$ cat src/rtl/fetch_queue_unit.sv
// Fetch stage: sequential I-cache requests, QDEPTH-entry instruction queue, redirect flush, halt detection.
// Optional performance counters are enabled by defining FETCH_PERF_CNT_EN.
module fetch_queue_unit #(
  parameter int unsigned     AW       = 16,
  parameter int unsigned     IW       = 16,
  parameter int unsigned     QDEPTH   = 4,
  parameter int unsigned     PC_INC   = 2,
  parameter logic [AW-1:0]   RESET_PC = '0,
  parameter logic [3:0]      HALT_OP  = 4'hF
) (
  input  logic          clk,
  input  logic          rst,
  input  logic          redirect_en,
  input  logic [AW-1:0] redirect_pc,
  output logic          imem_req,
  output logic [AW-1:0] imem_addr,
  input  logic          imem_ready,
  input  logic          imem_rsp_valid,
  input  logic [IW-1:0] imem_rsp_data,
  output logic          dec_valid,
  output logic [IW-1:0] dec_instr,
  output logic [AW-1:0] dec_pc,
  output logic [AW-1:0] dec_pc_next,
  input  logic          dec_ready,
  output logic          halted
`ifdef FETCH_PERF_CNT_EN
  ,
  output logic [31:0]   perf_fetched,
  output logic [31:0]   perf_cache_stall,
  output logic [31:0]   perf_flush
`endif
);

  localparam int unsigned PW = $clog2(QDEPTH);
  localparam int unsigned CW = PW + 1;

  localparam logic [1:0] S_REQ  = 2'd0;
  localparam logic [1:0] S_WAIT = 2'd1;
  localparam logic [1:0] S_HALT = 2'd2;

  logic [1:0]    state;
  logic [AW-1:0] fetch_pc;
  logic          drop;
  logic [CW-1:0] count;
  logic [PW-1:0] rd_ptr;
  logic [PW-1:0] wr_ptr;
  logic [AW-1:0] q_pc    [QDEPTH];
  logic [IW-1:0] q_instr [QDEPTH];

  logic full;
  logic empty;
  logic push;
  logic pop;
  logic accept;

  always_comb begin
    full        = (count == CW'(QDEPTH));
    empty       = (count == '0);
    imem_req    = !rst && (state == S_REQ) && !full && !redirect_en;
    imem_addr   = fetch_pc;
    dec_valid   = !rst && !empty && !redirect_en;
    dec_instr   = q_instr[rd_ptr];
    dec_pc      = q_pc[rd_ptr];
    dec_pc_next = dec_pc + AW'(PC_INC);
    halted      = !rst && (state == S_HALT);
    // Only one request is ever in flight and it is issued only with a free slot, so push never overflows.
    push        = !rst && !redirect_en && (state == S_WAIT) && imem_rsp_valid && !drop;
    pop         = dec_valid && dec_ready;
    accept      = imem_req && imem_ready;
  end

  always_ff @(posedge clk) begin
    if (push) begin
      q_pc[wr_ptr]    <= fetch_pc;
      q_instr[wr_ptr] <= imem_rsp_data;
    end
  end

  always_ff @(posedge clk) begin
    if (rst) begin
      state    <= S_REQ;
      fetch_pc <= RESET_PC;
      drop     <= 1'b0;
      count    <= '0;
      rd_ptr   <= '0;
      wr_ptr   <= '0;
    end else if (redirect_en) begin
      count    <= '0;
      rd_ptr   <= '0;
      wr_ptr   <= '0;
      fetch_pc <= redirect_pc;
      // A response still owed by the cache must be swallowed when it finally arrives.
      if ((state == S_WAIT) && !imem_rsp_valid) begin
        state <= S_WAIT;
        drop  <= 1'b1;
      end else begin
        state <= S_REQ;
        drop  <= 1'b0;
      end
    end else begin
      if (push) wr_ptr <= wr_ptr + PW'(1);
      if (pop)  rd_ptr <= rd_ptr + PW'(1);
      case ({push, pop})
        2'b10:   count <= count + CW'(1);
        2'b01:   count <= count - CW'(1);
        default: count <= count;
      endcase
      case (state)
        S_REQ: begin
          if (accept) state <= S_WAIT;
        end
        S_WAIT: begin
          if (imem_rsp_valid) begin
            if (drop) begin
              drop  <= 1'b0;
              state <= S_REQ;
            end else begin
              fetch_pc <= fetch_pc + AW'(PC_INC);
              state    <= (imem_rsp_data[IW-1 -: 4] == HALT_OP) ? S_HALT : S_REQ;
            end
          end
        end
        S_HALT:  state <= S_HALT;
        default: state <= S_REQ;
      endcase
    end
  end

`ifdef FETCH_PERF_CNT_EN
  always_ff @(posedge clk) begin
    if (rst) begin
      perf_fetched     <= '0;
      perf_cache_stall <= '0;
      perf_flush       <= '0;
    end else begin
      if (push && (perf_fetched != '1))
        perf_fetched <= perf_fetched + 32'd1;
      if (imem_req && !imem_ready && (perf_cache_stall != '1))
        perf_cache_stall <= perf_cache_stall + 32'd1;
      if (redirect_en && (perf_flush != '1))
        perf_flush <= perf_flush + 32'd1;
    end
  end
`endif

endmodule
$ cat config.mk
export PLATFORM = ihp-sg13g2
export DESIGN_NAME = fetch_queue_unit
export DESIGN_NICKNAME = d
export VERILOG_FILES = /design/src/rtl/fetch_queue_unit.sv
export SDC_FILE = /design/constraint.sdc
export NUM_CORES = 1
export LEC_CHECK = 0
export CAP_MARGIN = 20
export CORE_MARGIN = 25
export CORE_UTILIZATION = 39
export CTS_CLUSTER_DIAMETER = 50
export DETAILED_ROUTE_END_ITERATION = 8
export DONT_BUFFER_PORTS = 1
export HOLD_SLACK_MARGIN = 0.03
export SETUP_SLACK_MARGIN = 0.05
export SYNTH_ARGS = -nofsm -noshare
export SYNTH_HDL_FRONTEND = slang
export SYNTH_SLANG_ARGS = --single-unit
$ cat constraint.sdc
create_clock -name clk -period 2.49 [get_ports clk]
set_input_delay 0.1245 -clock clk [delete_from_list [all_inputs] [get_ports clk]]
set_output_delay 0.1245 -clock clk [all_outputs]
set_load 0.005 [all_outputs]
### Yosys cells after proc, flatten, opt, wreduce, memory -nomap -nowiden

Memory sizes are Yosys's and may differ from the RTL's. A register that Yosys moved wholly into a read port is not among the register bits.
Index checks and enable logic that the tools add are counted.
W data, S select, Z words.

| storage, ports and cells | value |
|---|---|
| bits in writable memories | 128 |
| output and inout bits | 67 |
| memories kept | 2 |
| word-level logic and storage cells | 73 |
| register bits after elaboration | 26 |

| operators by class | value |
|---|---|
| $add $sub $neg | 6 |
| reduce and logical (&&, ||, !) cells | 28 |
| mux-type cells | 22 |
| eq/ne operators | 9 |

Memory list:

| name | depth | width | rd ports | clocked after Yosys merged registers in | wr ports | RTL line | text |
|---|---|---|---|---|---|---|---|
| q_instr | 4 | 16 | 1 | 1 | 1 | 48 | `logic [IW-1:0] q_instr [QDEPTH];` |
| q_pc | 4 | 16 | 1 | 1 | 1 | 47 | `logic [AW-1:0] q_pc [QDEPTH];` |

Operators with widths:

| operator | count |
|---|---|
| $mux W16 | 4 |
| $add A16 B2 Y16 const B | 2 |
| $mux W2 | 9 |
| $logic_and A1 B1 Y1 | 13 |
| $mux W1 | 7 |
| $logic_not A1 Y1 | 6 |
| $ne A3 B3 Y1 const B | 2 |
| $pmux W2 S3 | 1 |
| $pmux W3 S2 | 1 |
| $reduce_bool A2 Y1 | 3 |
| $add A2 B1 Y2 const B | 2 |
| $eq A2 B1 Y1 const B | 2 |
| $eq A2 B2 Y1 const B | 2 |
| $eq A4 B4 Y1 const B | 1 |
| $reduce_and A2 Y1 | 2 |
| $add A3 B1 Y3 const B | 1 |
| $eq A3 B3 Y1 const B | 1 |
| $logic_not A3 Y1 | 1 |
| $reduce_and A3 Y1 | 1 |
| $sub A3 B1 Y3 const B | 1 |
| $logic_not A2 Y1 | 1 |
| $ne A2 B2 Y1 const B | 1 |
| $reduce_or A2 Y1 | 1 |

### Logic depth before layout (Yosys ltp)

Gate-level depths: netlist of run 1.

| logic depth | value |
|---|---|
| depth in word-level cells | 8 |
| depth in mapped cells | 9 |
| gate-level depth less buffers | 5 |

### Least setup slack after synthesis of run 1

OpenSTA, ideal clock, no wires.

| path | value |
|---|---|
| path type | register to output |
| start | reg (tool-made name) |
| end | out dec_pc_next[15] |
| slack | 1.123 ns |
| data arrival time | 1.243 ns |
| required time | 2.365 ns |
| cell stages (with the launch flop) | 8 |
| cell sequence | dfrbpq_1 -> buf_16 -> buf_16 -> mux4_1 -> nand4_1 -> nor4_2 -> nand3_1 -> xnor2_1 |

RTL lines:

| what | RTL line | text |
|---|---|---|
| to (decl) | 23 | `output logic [AW-1:0] dec_pc_next,` |

==> impl_results.rst, run 1 <==
.. list-table::
   :header-rows: 1

   * - Metric
     - Value
   * - Highest attainable clock frequency
     - 455 MHz
   * - Max-slew headroom at the worst pin
     - 74.0%
   * - Ordered cell list for the critical path
     - buf_1, buf_2, mux4_1, and2_1, nand4_1, nor2_1, xor2_1
   * - Highest cell delay on the worst timing path
     - 290 ps
   * - Gate power share
     - 4.0%
   * - Final hold violation count
     - 0
   * - Average cell area after synthesis
     - 24.2 µm²
   * - Synth Cell Area
     - 13,500 µm²
   * - Critical path destination
     - dec_pc_next[11]
   * - Number of nets with antenna violations after detailed routing
     - 0
   * - Clock latency at the later pin of the worst-skew pair
     - 370 ps
   * - Max FO, Critical Path
     - 8
   * - Worst path required time
     - 2370 ps
   * - Metal2 wire length
     - 13,300 µm
   * - Total length of routed wires
     - 25,300 µm
   * - Post-route cell area
     - 16,600 µm²
   * - Critical path endpoint category
     - primary output
   * - Setup TNS
     - 0 ps
   * - Total congestion overflow
     - 0
   * - CP max stage cell
     - sg13g2_dfrbpq_2
   * - Top-level port count
     - 105
   * - Routed WL per cell
     - 31.8 µm
   * - Cells taking the most area after synthesis
     - sg13g2_dfrbpq_1, sg13g2_mux2_1, sg13g2_mux4_1
   * - Number of sinks on the clock net
     - 156
   * - Layout net count
     - 834
   * - Vias
     - 4,679
   * - IO buf count
     - 0
   * - Cell internal power dissipation
     - 5.54 mW
   * - Clock root cell
     - sg13g2_buf_8
   * - Total iterations of the first detailed-routing run
     - 4
   * - Switching share of total power
     - 15.4%
   * - Filler Cells Inserted
     - 1,790
   * - Area Growth Syn to Fin
     - 23.1%
   * - Well tap count
     - 0
   * - Violation count after the first detailed-route iteration
     - 195
   * - Final weighted congestion in routability-driven placement
     - 0.512
   * - Initial Util
     - 40.2%
   * - Metal3 WL post-DR
     - 11,700 µm
   * - RSZ-0062 raised after global routing
     - no
   * - First-pass GRT wire length
     - 38,600 µm
   * - Relative contribution of sequential cells to total power
     - 54.1%
   * - Dpl hpwl
     - 19,400 µm
   * - Critical path startpoint category
     - flop
   * - Violated checks
     - fanout limit
   * - Register-to-register setup slack
     - 730 ps
   * - Antenna violations before repair
     - 0
   * - Tot GR Track Use
     - 6.18%
   * - Clock Skews
     - 10.2 ps
   * - Status
     - finished with violations
   * - Count of inserted antenna diode cells
     - 0
   * - Core area
     - 33,600 µm²
   * - Die area
     - 55,800 µm²
   * - Arrival @ worst endpoint
     - 2070 ps
   * - Chip Width
     - 236 µm
   * - Pin count of the biggest net entering global routing
     - 20
   * - TritonCTS buffer count
     - 49
   * - Multi-input gate area
     - 5290 µm²
   * - Final critical-path required period
     - 2200 ps
   * - Number of max-fanout violations in the final report
     - 1
   * - Clk pwr share
     - 41.8%
   * - Area of placed instances
     - 14,400 µm²
   * - Number of buffers on the longest clock path
     - 3
   * - Hold slack
     - 67.9 ps
   * - FF+latch count, synth
     - 156
   * - Leakage Power
     - 1180 nW
   * - Die height
     - 236 µm
   * - Slew Limit Fails
     - 0
   * - Number of warnings issued by yosys
     - 1
   * - Worst Max-Slew Pin Slew
     - 652 ps
   * - Worst hold path type
     - in -> reg
   * - Share of the yosys chip area belonging to registers
     - 56.6%
   * - Post-CTS clock slew at the launch and capture registers of the worst setup and hold paths
     - 30 ps
   * - Switching component of the power
     - 1.01 mW
   * - Worst reg2reg path endpoint
     - q_pc[1][11]
   * - WL Metal4
     - 347 µm
   * - Via count of the first global-routing pass
     - 5,161
   * - Max-capacitance violation count
     - 0
   * - Setup ws final
     - 292 ps
   * - Final core area utilization
     - 49.5%
   * - Pwr dens
     - 394 nW/µm²
   * - Number of cells on the worst reg-to-reg path
     - 5
   * - Syn Inst Count
     - 558
   * - Setup WS pre-CTS
     - 510 ps
   * - Top cells by count, synth
     - sg13g2_dfrbpq_1, sg13g2_mux2_1, sg13g2_mux4_1
   * - Portion of synthesized cell area occupied by the leading cell type
     - 56.6%
   * - Residual DRC
     - 0
   * - Unique masters post-synth
     - 33
   * - Period utilisation layout
     - 88.3%
   * - Ys flop type
     - sg13g2_dfrbpq_1
   * - Peak supply drop
     - 3860 µV
   * - Library cell with the highest instance count after synthesis
     - sg13g2_dfrbpq_1
   * - Setup Crit Path Kind
     - reg -> out
   * - H-tree lvl count
     - 5
   * - Fraction of layout cells with a size suffix above 1
     - 7.39%
   * - Cell type with the highest aggregate area in the netlist
     - sg13g2_dfrbpq_1
   * - Reg area
     - 7640 µm²
   * - Row count
     - 48
   * - Final setup violating endpoints
     - 0
   * - Average via count per standard cell
     - 5.86
   * - Worst reg2reg startpoint
     - state[1]
   * - Clock tree from TritonCTS
     - built
cell type report:
| cell class | count | area share [%] |
|---|---|---|
| flip-flops and latches | 156 | 45.9 |
| tie cells | 156 | 6.81 |
| clock buffers | 49 | 9.04 |
| repair buffers | 83 | 5.89 |
| clock inverters | 4 | 0.131 |
| multi-input cells | 338 | 31.8 |
| inverters | 12 | 0.393 |
critical path: cells and delay by family, from the launching register on:
kind	cells	cell delay (ps)
xor gates and xnor gates	1	150
buffers and inverters	2	470
DFF	1	290
muxes	1	290
and+or+nand+nor	3	500
how the worst min path moves through the flow:
stage | startpoint | to | slack [ps] | cells after the start
after floorplan | redirect_pc[0] | imem_addr[0] | 230 | 2
after global placement | rst | imem_addr[0] | 180 | 1
after detailed placement | rst | imem_addr[5] | 190 | 1
after CTS | imem_rsp_valid | wr_ptr[0] | 60 | 4
after global routing | dec_ready | count[1] | 70 | 3
final | dec_ready | count[1] | 70 | 3
power by group through the flow:
stage	logic, mW	clock network [mW]	registers (mW)
floorplan	0.186	0	3.54
global placement	0.208	0	3.57
detailed placement	0.212	0	3.58
CTS	0.265	2.77	3.55
global route	0.294	2.89	3.55
finish	0.263	2.74	3.55
flip-flops by register name, indices dropped and copies added, names as in the netlist, named ones only:
signal     flops
count          3
rd_ptr         2
drop           1
q_pc          64
state          2
imem_addr     16
wr_ptr         2
q_instr       64
logic make-up (layout without fill, tap and decap cells):
group	Yosys count	after routing	synth area share, %
xor+xnor	32	32	3.44
buf+inv	63	148	4.26
other cells	1	156	0.0537
compound gates	38	38	2.60
flops	156	156	56.6
mux	153	153	25.3
simple gates	115	115	7.83
routing by layer:
metal   part of all wire (%)  up-vias  global-route usage, %
Metal1                     -     2473                      -
Metal2                    52     2159                   14.8
Metal3                    46       47                   10.3
Metal4                   1.4        0                 0.0158
Metal5                     0        -                      0
stage by stage:
step           cells  power, mW
2_1_floorplan    713       3.73
3_3_place_gp     700       3.78
3_5_place_dp     700       3.79
4_1_cts          793       6.58
5_1_grt          798       6.74
6_report         798       6.55
cell usage in the layout, fill, tap and decap left out, drive strengths merged, types with 14 or more instances in the layout:
cell type,n
tiehi,156
dfrbpq,156
mux2,121
buf,92
dlygate4sd3,40
mux4,32
nand2,30
o21ai,25
nor2,22
xor2,18
inv,16
xnor2,14
what timing repair did:
item                       4_1_cts  5_1_grt
hold buffers                    40        0
hold endpoints to repair        90        0
setup endpoints to repair        0        8
setup buffers                    0        2
resized for setup                0        1
No activity file was read; power rests on OpenSTA's default activity.
==> run 2, diff against run 1 <==
--- a/config.mk
+++ b/config.mk
@@ -5,9 +5,10 @@
 export SDC_FILE = /design/constraint.sdc
 export NUM_CORES = 1
 export LEC_CHECK = 0
+export ABC_AREA = 1
 export CAP_MARGIN = 20
 export CORE_MARGIN = 25
-export CORE_UTILIZATION = 39
+export CORE_UTILIZATION = 44
 export CTS_CLUSTER_DIAMETER = 50
 export DETAILED_ROUTE_END_ITERATION = 8
 export DONT_BUFFER_PORTS = 1
==> run 2 against run 1 <==
The run still ends with fanout limit unresolved; die area shrank 7.5%; largest cell class unchanged; total power grew 3.8%; cell count grew 46%; clock skew shrank 2.3 ps; register-to-register slack lost 190 ps; combinational power grew 56%; non-clock buffer count grew 50; hold slack gained 120 ps; clock-buffer cell count is the same.
==> impl_results.rst, run 2 <==
.. list-table::
   :header-rows: 1

   * - Metric
     - Value
   * - Status
     - finished with violations
   * - Violated checks
     - fanout limit
   * - Critical path endpoint category
     - primary output
   * - Final hold violation count
     - 0 (unchanged)
   * - Count of inserted antenna diode cells
     - 0 (unchanged)
   * - Routed WL per cell
     - 23.6 µm (-26%)
   * - Hold slack
     - 190 ps (+122 ps)
   * - Total iterations of the first detailed-routing run
     - 4 (unchanged)
   * - Final critical-path required period
     - 2220 ps (+24.4 ps)
   * - RSZ-0062 raised after global routing
     - no
   * - IO buf count
     - 0 (unchanged)
   * - WL Metal4
     - 462 µm (+33%)
   * - Xor and xnor area share after synthesis
     - 0.947% (-2.5 points)
   * - Average cell area after synthesis
     - 15.6 µm² (-36%)
   * - Final core area utilization
     - 56.2% (+6.7 points)
   * - Fraction of layout cells with a size suffix above 1
     - 6.34% (-1.1 points)
   * - First-pass GRT wire length
     - 43,200 µm (+12%)
   * - Chip Width
     - 227 µm (-3.8%)
   * - Residual DRC
     - 0 (unchanged)
   * - Unique masters post-synth
     - 30 (-9.1%)
   * - Final weighted congestion in routability-driven placement
     - 0.522 (+2.0%)
   * - Setup ws final
     - 268 ps (-24.4 ps)
   * - Syn Inst Count
     - 887 (+59%)
   * - Antenna violations before repair
     - 0 (unchanged)
   * - Period utilisation layout
     - 89.3% (+0.98 points)
   * - Synth Cell Area
     - 13,800 µm² (+2.1%)
   * - Cell type with the highest aggregate area in the netlist
     - sg13g2_dfrbpq_1
   * - Top-level port count
     - 105 (unchanged)
   * - Setup Crit Path Kind
     - reg -> out
   * - Most common library cell in the layout ignoring fill and taps
     - sg13g2_nand2_1
   * - Total length of routed wires
     - 27,600 µm (+8.9%)
   * - Slew Limit Fails
     - 0 (unchanged)
   * - Number of warnings issued by yosys
     - 1 (unchanged)
   * - Worst hold path type
     - in -> reg
   * - Tot GR Track Use
     - 7.21% (+1.0 points)
   * - Metal3 WL post-DR
     - 13,200 µm (+12%)
   * - TritonCTS buffer count
     - 49 (unchanged)
   * - Total congestion overflow
     - 0 (unchanged)
   * - Max-capacitance violation count
     - 0 (unchanged)
   * - Peak supply drop
     - 5960 µV (+54%)
   * - Vias
     - 6,461 (+38%)
   * - FF+latch count, synth
     - 156 (unchanged)
   * - Cells taking the most area after synthesis
     - sg13g2_dfrbpq_1, sg13g2_nand2_1, sg13g2_o21ai_1
   * - Core area
     - 30,700 µm² (-8.6%)
   * - Ys flop type
     - sg13g2_dfrbpq_1
   * - Row count
     - 46 (-4.2%)
   * - Setup WS pre-CTS
     - 205 ps (-305 ps)
   * - Max FO, Critical Path
     - 7 (-1)
   * - Worst Max-Slew Pin Slew
     - 393 ps (-259 ps)
   * - Highest attainable clock frequency
     - 450 MHz (-1.1%)
   * - Setup TNS
     - 0 ps (unchanged)
   * - Average via count per standard cell
     - 5.53 (-5.7%)
   * - Max-slew headroom at the worst pin
     - 84.3% (+10 points)
   * - Share of the synthesized area in compound gates (AO/OA/AOI/OAI)
     - 17.7% (+15 points)
   * - Die height
     - 227 µm (-3.8%)
   * - Top cells by count, synth
     - sg13g2_nand2_1, sg13g2_dfrbpq_1, sg13g2_o21ai_1
   * - Pwr dens
     - 393 nW/µm² (about the same)
   * - Arrival @ worst endpoint
     - 2100 ps (+30 ps)
   * - Post-CTS clock slew at the launch and capture registers of the worst setup and hold paths
     - 20 ps (about the same)
   * - Area of placed instances
     - 14,900 µm² (+3.4%)
   * - Number of nets with antenna violations after detailed routing
     - 0 (unchanged)
   * - Simple-gate portion of the synthesized area
     - 18.9% (+11 points)
   * - Dpl hpwl
     - 21,000 µm (+8.1%)
   * - Via count of the first global-routing pass
     - 6,525 (+26%)
   * - Clock latency at the later pin of the worst-skew pair
     - 370 ps (about the same)
   * - Worst path required time
     - 2370 ps (about the same)
   * - Leakage Power
     - 937 nW (-20%)
   * - Clock Skews
     - 7.89 ps (-2.32 ps)
   * - Number of max-fanout violations in the final report
     - 1 (unchanged)
   * - Combinational family with the most area after synthesis
     - simple AND/OR/NAND/NOR gates
   * - Filler Cells Inserted
     - 1,692 (-5.5%)
   * - Post-route cell area
     - 17,300 µm² (+3.8%)
   * - Die area
     - 51,600 µm² (-7.5%)
   * - Share of the yosys chip area belonging to registers
     - 55.4% (-1.2 points)
   * - H-tree lvl count
     - 5 (unchanged)
   * - Violation count after the first detailed-route iteration
     - 284 (+46%)
   * - DP Cell Count
     - 1,057 (+51%)
   * - Well tap count
     - 0 (unchanged)
   * - Library cell with the highest instance count after synthesis
     - sg13g2_nand2_1
   * - Overall Power
     - 6.79 mW (+3.8%)
   * - Final setup violating endpoints
     - 0 (unchanged)
   * - Area Growth Syn to Fin
     - 25.1%
   * - Critical path startpoint category
     - flop
   * - Clock root cell
     - sg13g2_buf_8
   * - Metal2 wire length
     - 14,000 µm (+5.3%)
   * - Finished Layout Cells
     - 1,168 (+46%)
   * - Multiplexer share of the synthesized area
     - 0% (-25 points)
   * - Pin count of the biggest net entering global routing
     - 21 (+5.0%)
   * - Number of sinks on the clock net
     - 156 (unchanged)
   * - Clock tree from TritonCTS
     - built
   * - Number of buffers on the longest clock path
     - 3 (unchanged)
   * - Most frequent cells in the layout
     - sg13g2_nand2_1, sg13g2_tiehi, sg13g2_dfrbpq_1
   * - Layout net count
     - 1,204 (+44%)
   * - Initial Util
     - 44.9% (+4.7 points)
   * - Portion of synthesized cell area occupied by the leading cell type
     - 55.4% (-1.2 points)
run 2: cell count changes after synthesis, sizes merged, moves of 21 or more:
cell	previous run	this run
a21oi	11	72
a22oi	1	22
inv	12	71
mux2	121	0
mux4	32	0
nand2	30	244
nand3	10	31
o21ai	25	151
run 2: path summary, 6_finish.rpt:
check	start	endpoint	slack [ps]	cells past startpoint
max	flop	dec_pc_next[15]	270	14
min	imem_rsp_valid	imem_addr[4]	190	5
max reg2reg	state[0]	q_pc[3][11]	540	11
min reg2reg	q_pc[2][12]	q_pc[2][12]	290	2
run 2: final cells by class:
cell class / instances / area (µm²) / area share (%)
Timing Repair Buffer: 133 / 1390 / 8.03
Inverter: 71 / 403 / 2.33
Sequential cell: 156 / 7650 / 44.3
Clock inverter: 4 / 21.8 / 0.126
Clock buffer: 49 / 1500 / 8.71
Tie cell: 156 / 1130 / 6.56
Multi-Input combinational cell: 599 / 5170 / 30.0
run 2: kinds of logic (layout without fill, tap and decap cells):
logic type             count (synthesis)  after routing
AND/OR/NAND/NOR                      333            333
AO/OA/AOI/OAI                        257            257
flip-flops                           156            156
buffers and inverters                131            257
XOR/XNOR                               9              9
other                                  1            156
run 2: where the power goes:
part	switching [mW]	internal (mW)
logic	0.258	0.152
clock network	0.842	1.91
registers	0.0538	3.58
run 2: metal layers:
layer,global-route usage [%],part of all wire [%],vias to the layer above
Metal1,-,-,3481
Metal2,16.7,51,2886
Metal3,12.6,48,94
Metal4,0,1.7,0
Metal5,0,0,-
run 2: worst max-delay path: stages, from the launching register on:
cell and delay (ps):
sg13g2_dfrbpq_2 230, sg13g2_buf_2 140, sg13g2_nand2_1 60, sg13g2_nand3_1 60, sg13g2_nand2_2 110, sg13g2_nor2_2 90
sg13g2_nand4_1 130, sg13g2_buf_4 120, sg13g2_nor3_2 150, sg13g2_nand4_1 120, sg13g2_buf_2 110, sg13g2_nor3_2 160
sg13g2_nand3_1 120, sg13g2_nand2_1 60, sg13g2_nand2_1 70
run 2: timing repair:
| item | in CTS | in global routing |
|---|---|---|
| pin swaps | 2 | 4 |
| hold endpoints to repair | 85 | 0 |
| gates resized for setup | 0 | 8 |
| setup buffers | 3 | 6 |
| endpoints found under the setup margin | 4 | 4 |
| hold buffers | 44 | 0 |
==> run 3, diff against run 2 <==
--- a/config.mk
+++ b/config.mk
@@ -7,9 +7,10 @@
 export LEC_CHECK = 0
 export ABC_AREA = 1
 export CAP_MARGIN = 20
+export CORE_ASPECT_RATIO = 0.8
 export CORE_MARGIN = 25
 export CORE_UTILIZATION = 44
-export CTS_CLUSTER_DIAMETER = 50
+export CTS_CLUSTER_DIAMETER = 60
 export DETAILED_ROUTE_END_ITERATION = 8
 export DONT_BUFFER_PORTS = 1
 export HOLD_SLACK_MARGIN = 0.03
==> run 3 against run 2 <==
The flow still finishes with violations (fanout limit); cell count rose by 0.60%; non-clock buffer count rose by 7; highest routed layer unchanged; die area rose by 0.21%; first-iteration DRC count rose by 0.35%.
==> impl_results.rst, run 3 (synthesis results as in run 2) <==
.. list-table::
   :header-rows: 1

   * - Metric
     - Value
   * - Status
     - finished with violations
   * - Violated checks
     - fanout limit
   * - Number of sinks on the clock net
     - 156 (unchanged)
   * - Residual DRC
     - 0 (unchanged)
   * - Max-slew headroom at the worst pin
     - 84.9% (+0.53 points)
   * - Clock tree from TritonCTS
     - built
   * - Metal3 WL post-DR
     - 12,800 µm (-2.7%)
   * - Worst Max-Slew Pin Slew
     - 379 ps (-13.4 ps)
   * - Pwr dens
     - 392 nW/µm² (-0.35%)
   * - Period utilisation layout
     - 91.1% (+1.9 points)
   * - Most common library cell in the layout ignoring fill and taps
     - sg13g2_nand2_1
   * - Well tap count
     - 0 (unchanged)
   * - Initial Util
     - 45.1% (+0.21 points)
   * - Clock root cell
     - sg13g2_buf_8
   * - Slew Limit Fails
     - 0 (unchanged)
   * - Register-to-register setup slack
     - 290 ps (-250 ps)
   * - Clk pwr share
     - 40.6% (about the same)
   * - Antenna violations before repair
     - 0 (unchanged)
   * - Switching share of total power
     - 17.2% (+0.18 points)
   * - Number of max-fanout violations in the final report
     - 1 (unchanged)
   * - Gate power share
     - 6.0% (about the same)
   * - Clock Skews
     - 6.73 ps (-1.17 ps)
   * - Final hold violation count
     - 0 (unchanged)
   * - Total iterations of the first detailed-routing run
     - 5 (+1)
   * - Final weighted congestion in routability-driven placement
     - 0.552 (+5.6%)
   * - Worst hold path type
     - in -> reg
   * - Number of buffers on the longest clock path
     - 3 (unchanged)
   * - Worst path required time
     - 2750 ps (+380 ps)
   * - Max-capacitance violation count
     - 0 (unchanged)
   * - Most frequent cells in the layout
     - sg13g2_nand2_1, sg13g2_tiehi, sg13g2_dfrbpq_1
   * - Total length of routed wires
     - 28,200 µm (+2.1%)
   * - Arrival @ worst endpoint
     - 2530 ps (+430 ps)
   * - Post-route cell area
     - 17,400 µm² (+0.60%)
   * - Number of nets with antenna violations after detailed routing
     - 0 (unchanged)
   * - Chip Width
     - 248 µm (+9.2%)
   * - Overall Power
     - 6.81 mW (+0.25%)
   * - Filler Cells Inserted
     - 1,671 (-1.2%)
   * - Multi-input gate area
     - 5190 µm² (+0.25%)
   * - TritonCTS buffer count
     - 49 (unchanged)
   * - Final setup violating endpoints
     - 0 (unchanged)
   * - First-pass GRT wire length
     - 43,200 µm (about the same)
   * - Fraction of layout cells with a size suffix above 1
     - 6.55% (+0.22 points)
   * - Count of inserted antenna diode cells
     - 0 (unchanged)
   * - Routed WL per cell
     - 24.0 µm (+1.5%)
   * - Highest attainable clock frequency
     - 441 MHz (-2.1%)
   * - Average via count per standard cell
     - 5.57 (+0.60%)
   * - Max FO, Critical Path
     - 8 (+1)
   * - Pin count of the biggest net entering global routing
     - 20 (-4.8%)
   * - Leakage Power
     - 924 nW (-1.4%)
   * - Die height
     - 208 µm (-8.2%)
   * - Dpl hpwl
     - 20,800 µm (-1.2%)
   * - Vias
     - 6,539 (+1.2%)
   * - Switching component of the power
     - 1.17 mW (+1.3%)
   * - Critical path endpoint category
     - flop
   * - Metal2 wire length
     - 14,800 µm (+5.8%)
   * - RSZ-0062 raised after global routing
     - yes
   * - Via count of the first global-routing pass
     - 6,749 (+3.4%)
   * - IO buf count
     - 0 (unchanged)
   * - Top-level port count
     - 105 (unchanged)
   * - Area of placed instances
     - 14,900 µm² (+0.13%)
   * - Reg area
     - 7640 µm² (about the same)
   * - Total congestion overflow
     - 0 (unchanged)
   * - Cell internal power dissipation
     - 5.64 mW (about the same)
   * - Critical path startpoint category
     - input pin
   * - H-tree lvl count
     - 5 (unchanged)
   * - Layout net count
     - 1,211 (+0.58%)
   * - Row count
     - 41 (-11%)
   * - Final critical-path required period
     - 2270 ps (+47.1 ps)
   * - Tot GR Track Use
     - 7.23% (+0.024 points)
   * - Post-CTS clock slew at the launch and capture registers of the worst setup and hold paths
     - 30 ps (about the same)
   * - WL Metal4
     - 591 µm (+28%)
   * - Core area
     - 30,600 µm² (-0.45%)
   * - Clock latency at the later pin of the worst-skew pair
     - 370 ps (about the same)
   * - Die area
     - 51,700 µm² (+0.21%)
   * - Area Growth Syn to Fin
     - 25.9%
   * - Setup TNS
     - 0 ps (unchanged)
   * - Setup Crit Path Kind
     - in -> reg
   * - Peak supply drop
     - 7060 µV (+18%)
   * - Violation count after the first detailed-route iteration
     - 285 (+0.35%)
   * - Relative contribution of sequential cells to total power
     - 53.4% (about the same)
run 3: changes by cell type in the layout (fill, tap and decap cells not counted), sizes merged:
cell and change:
buf +7
run 3: stage by stage:
stage	util [%]	instances	hold WS [ps]	setup slack, ps
floorplan	-	1042	245	834
global placement	48.8	1058	189	297
detailed placement	48.8	1058	193	213
CTS	56.2	1157	38.0	52.0
global route	56.8	1175	40.6	17.2
finish	56.8	1175	47.8	221
run 3: worst max-delay path, cell delays in order:
cell                  delay, ps
sg13g2_dlygate4sd3_1        400
sg13g2_buf_1                180
sg13g2_buf_1                180
sg13g2_nor2_1               110
sg13g2_inv_1                 70
sg13g2_buf_1                150
sg13g2_nor3_1               260
sg13g2_nand2_1              100
sg13g2_and2_1               100
sg13g2_dlygate4sd3_1        380
sg13g2_nor3_1                90
sg13g2_dlygate4sd3_1        380
run 3: power groups by stage:
stage / registers [mW] / clock network (mW) / logic [mW]
after floorplan: 3.64 / 0 / 0.269
after global placement: 3.66 / 0 / 0.352
after detailed placement: 3.66 / 0 / 0.358
after CTS: 3.64 / 2.80 / 0.408
after global routing: 3.65 / 2.91 / 0.471
final: 3.63 / 2.77 / 0.411
run 3: routing by layer:
layer,vias up,track usage (%),share of wire (%)
Metal1,3505,-,-
Metal2,2926,17.4,53
Metal3,108,12.1,45
Metal4,0,0.0428,2.1
Metal5,-,0,0
run 3: cell type report:
class                           instances  share of cell area (%)
Clock buffer                           49                    8.66
Clock inverter                          4                   0.125
Inverter                               71                    2.32
Multi-Input combinational cell        599                    29.9
Sequential cell                       156                    44.0
Tie cell                              156                    6.52
Timing Repair Buffer                  140                    8.51
run 3: timing repair:
item	CTS	global route
endpoints found under the hold margin	86	0
gates resized for setup	1	14
endpoints found under the setup margin	4	6
setup buffers	2	13
gates cloned	0	0
hold buffers	44	0
pin swaps	1	10
run 3: worst paths after layout:
check,startpoint,endpoint,cells past startpoint
max,rst,state[0],12
max reg2reg,imem_addr[2],imem_addr[15],14
min reg2reg,q_instr[0][5],q_instr[0][5],2
min,imem_rsp_data[13],state[1],4
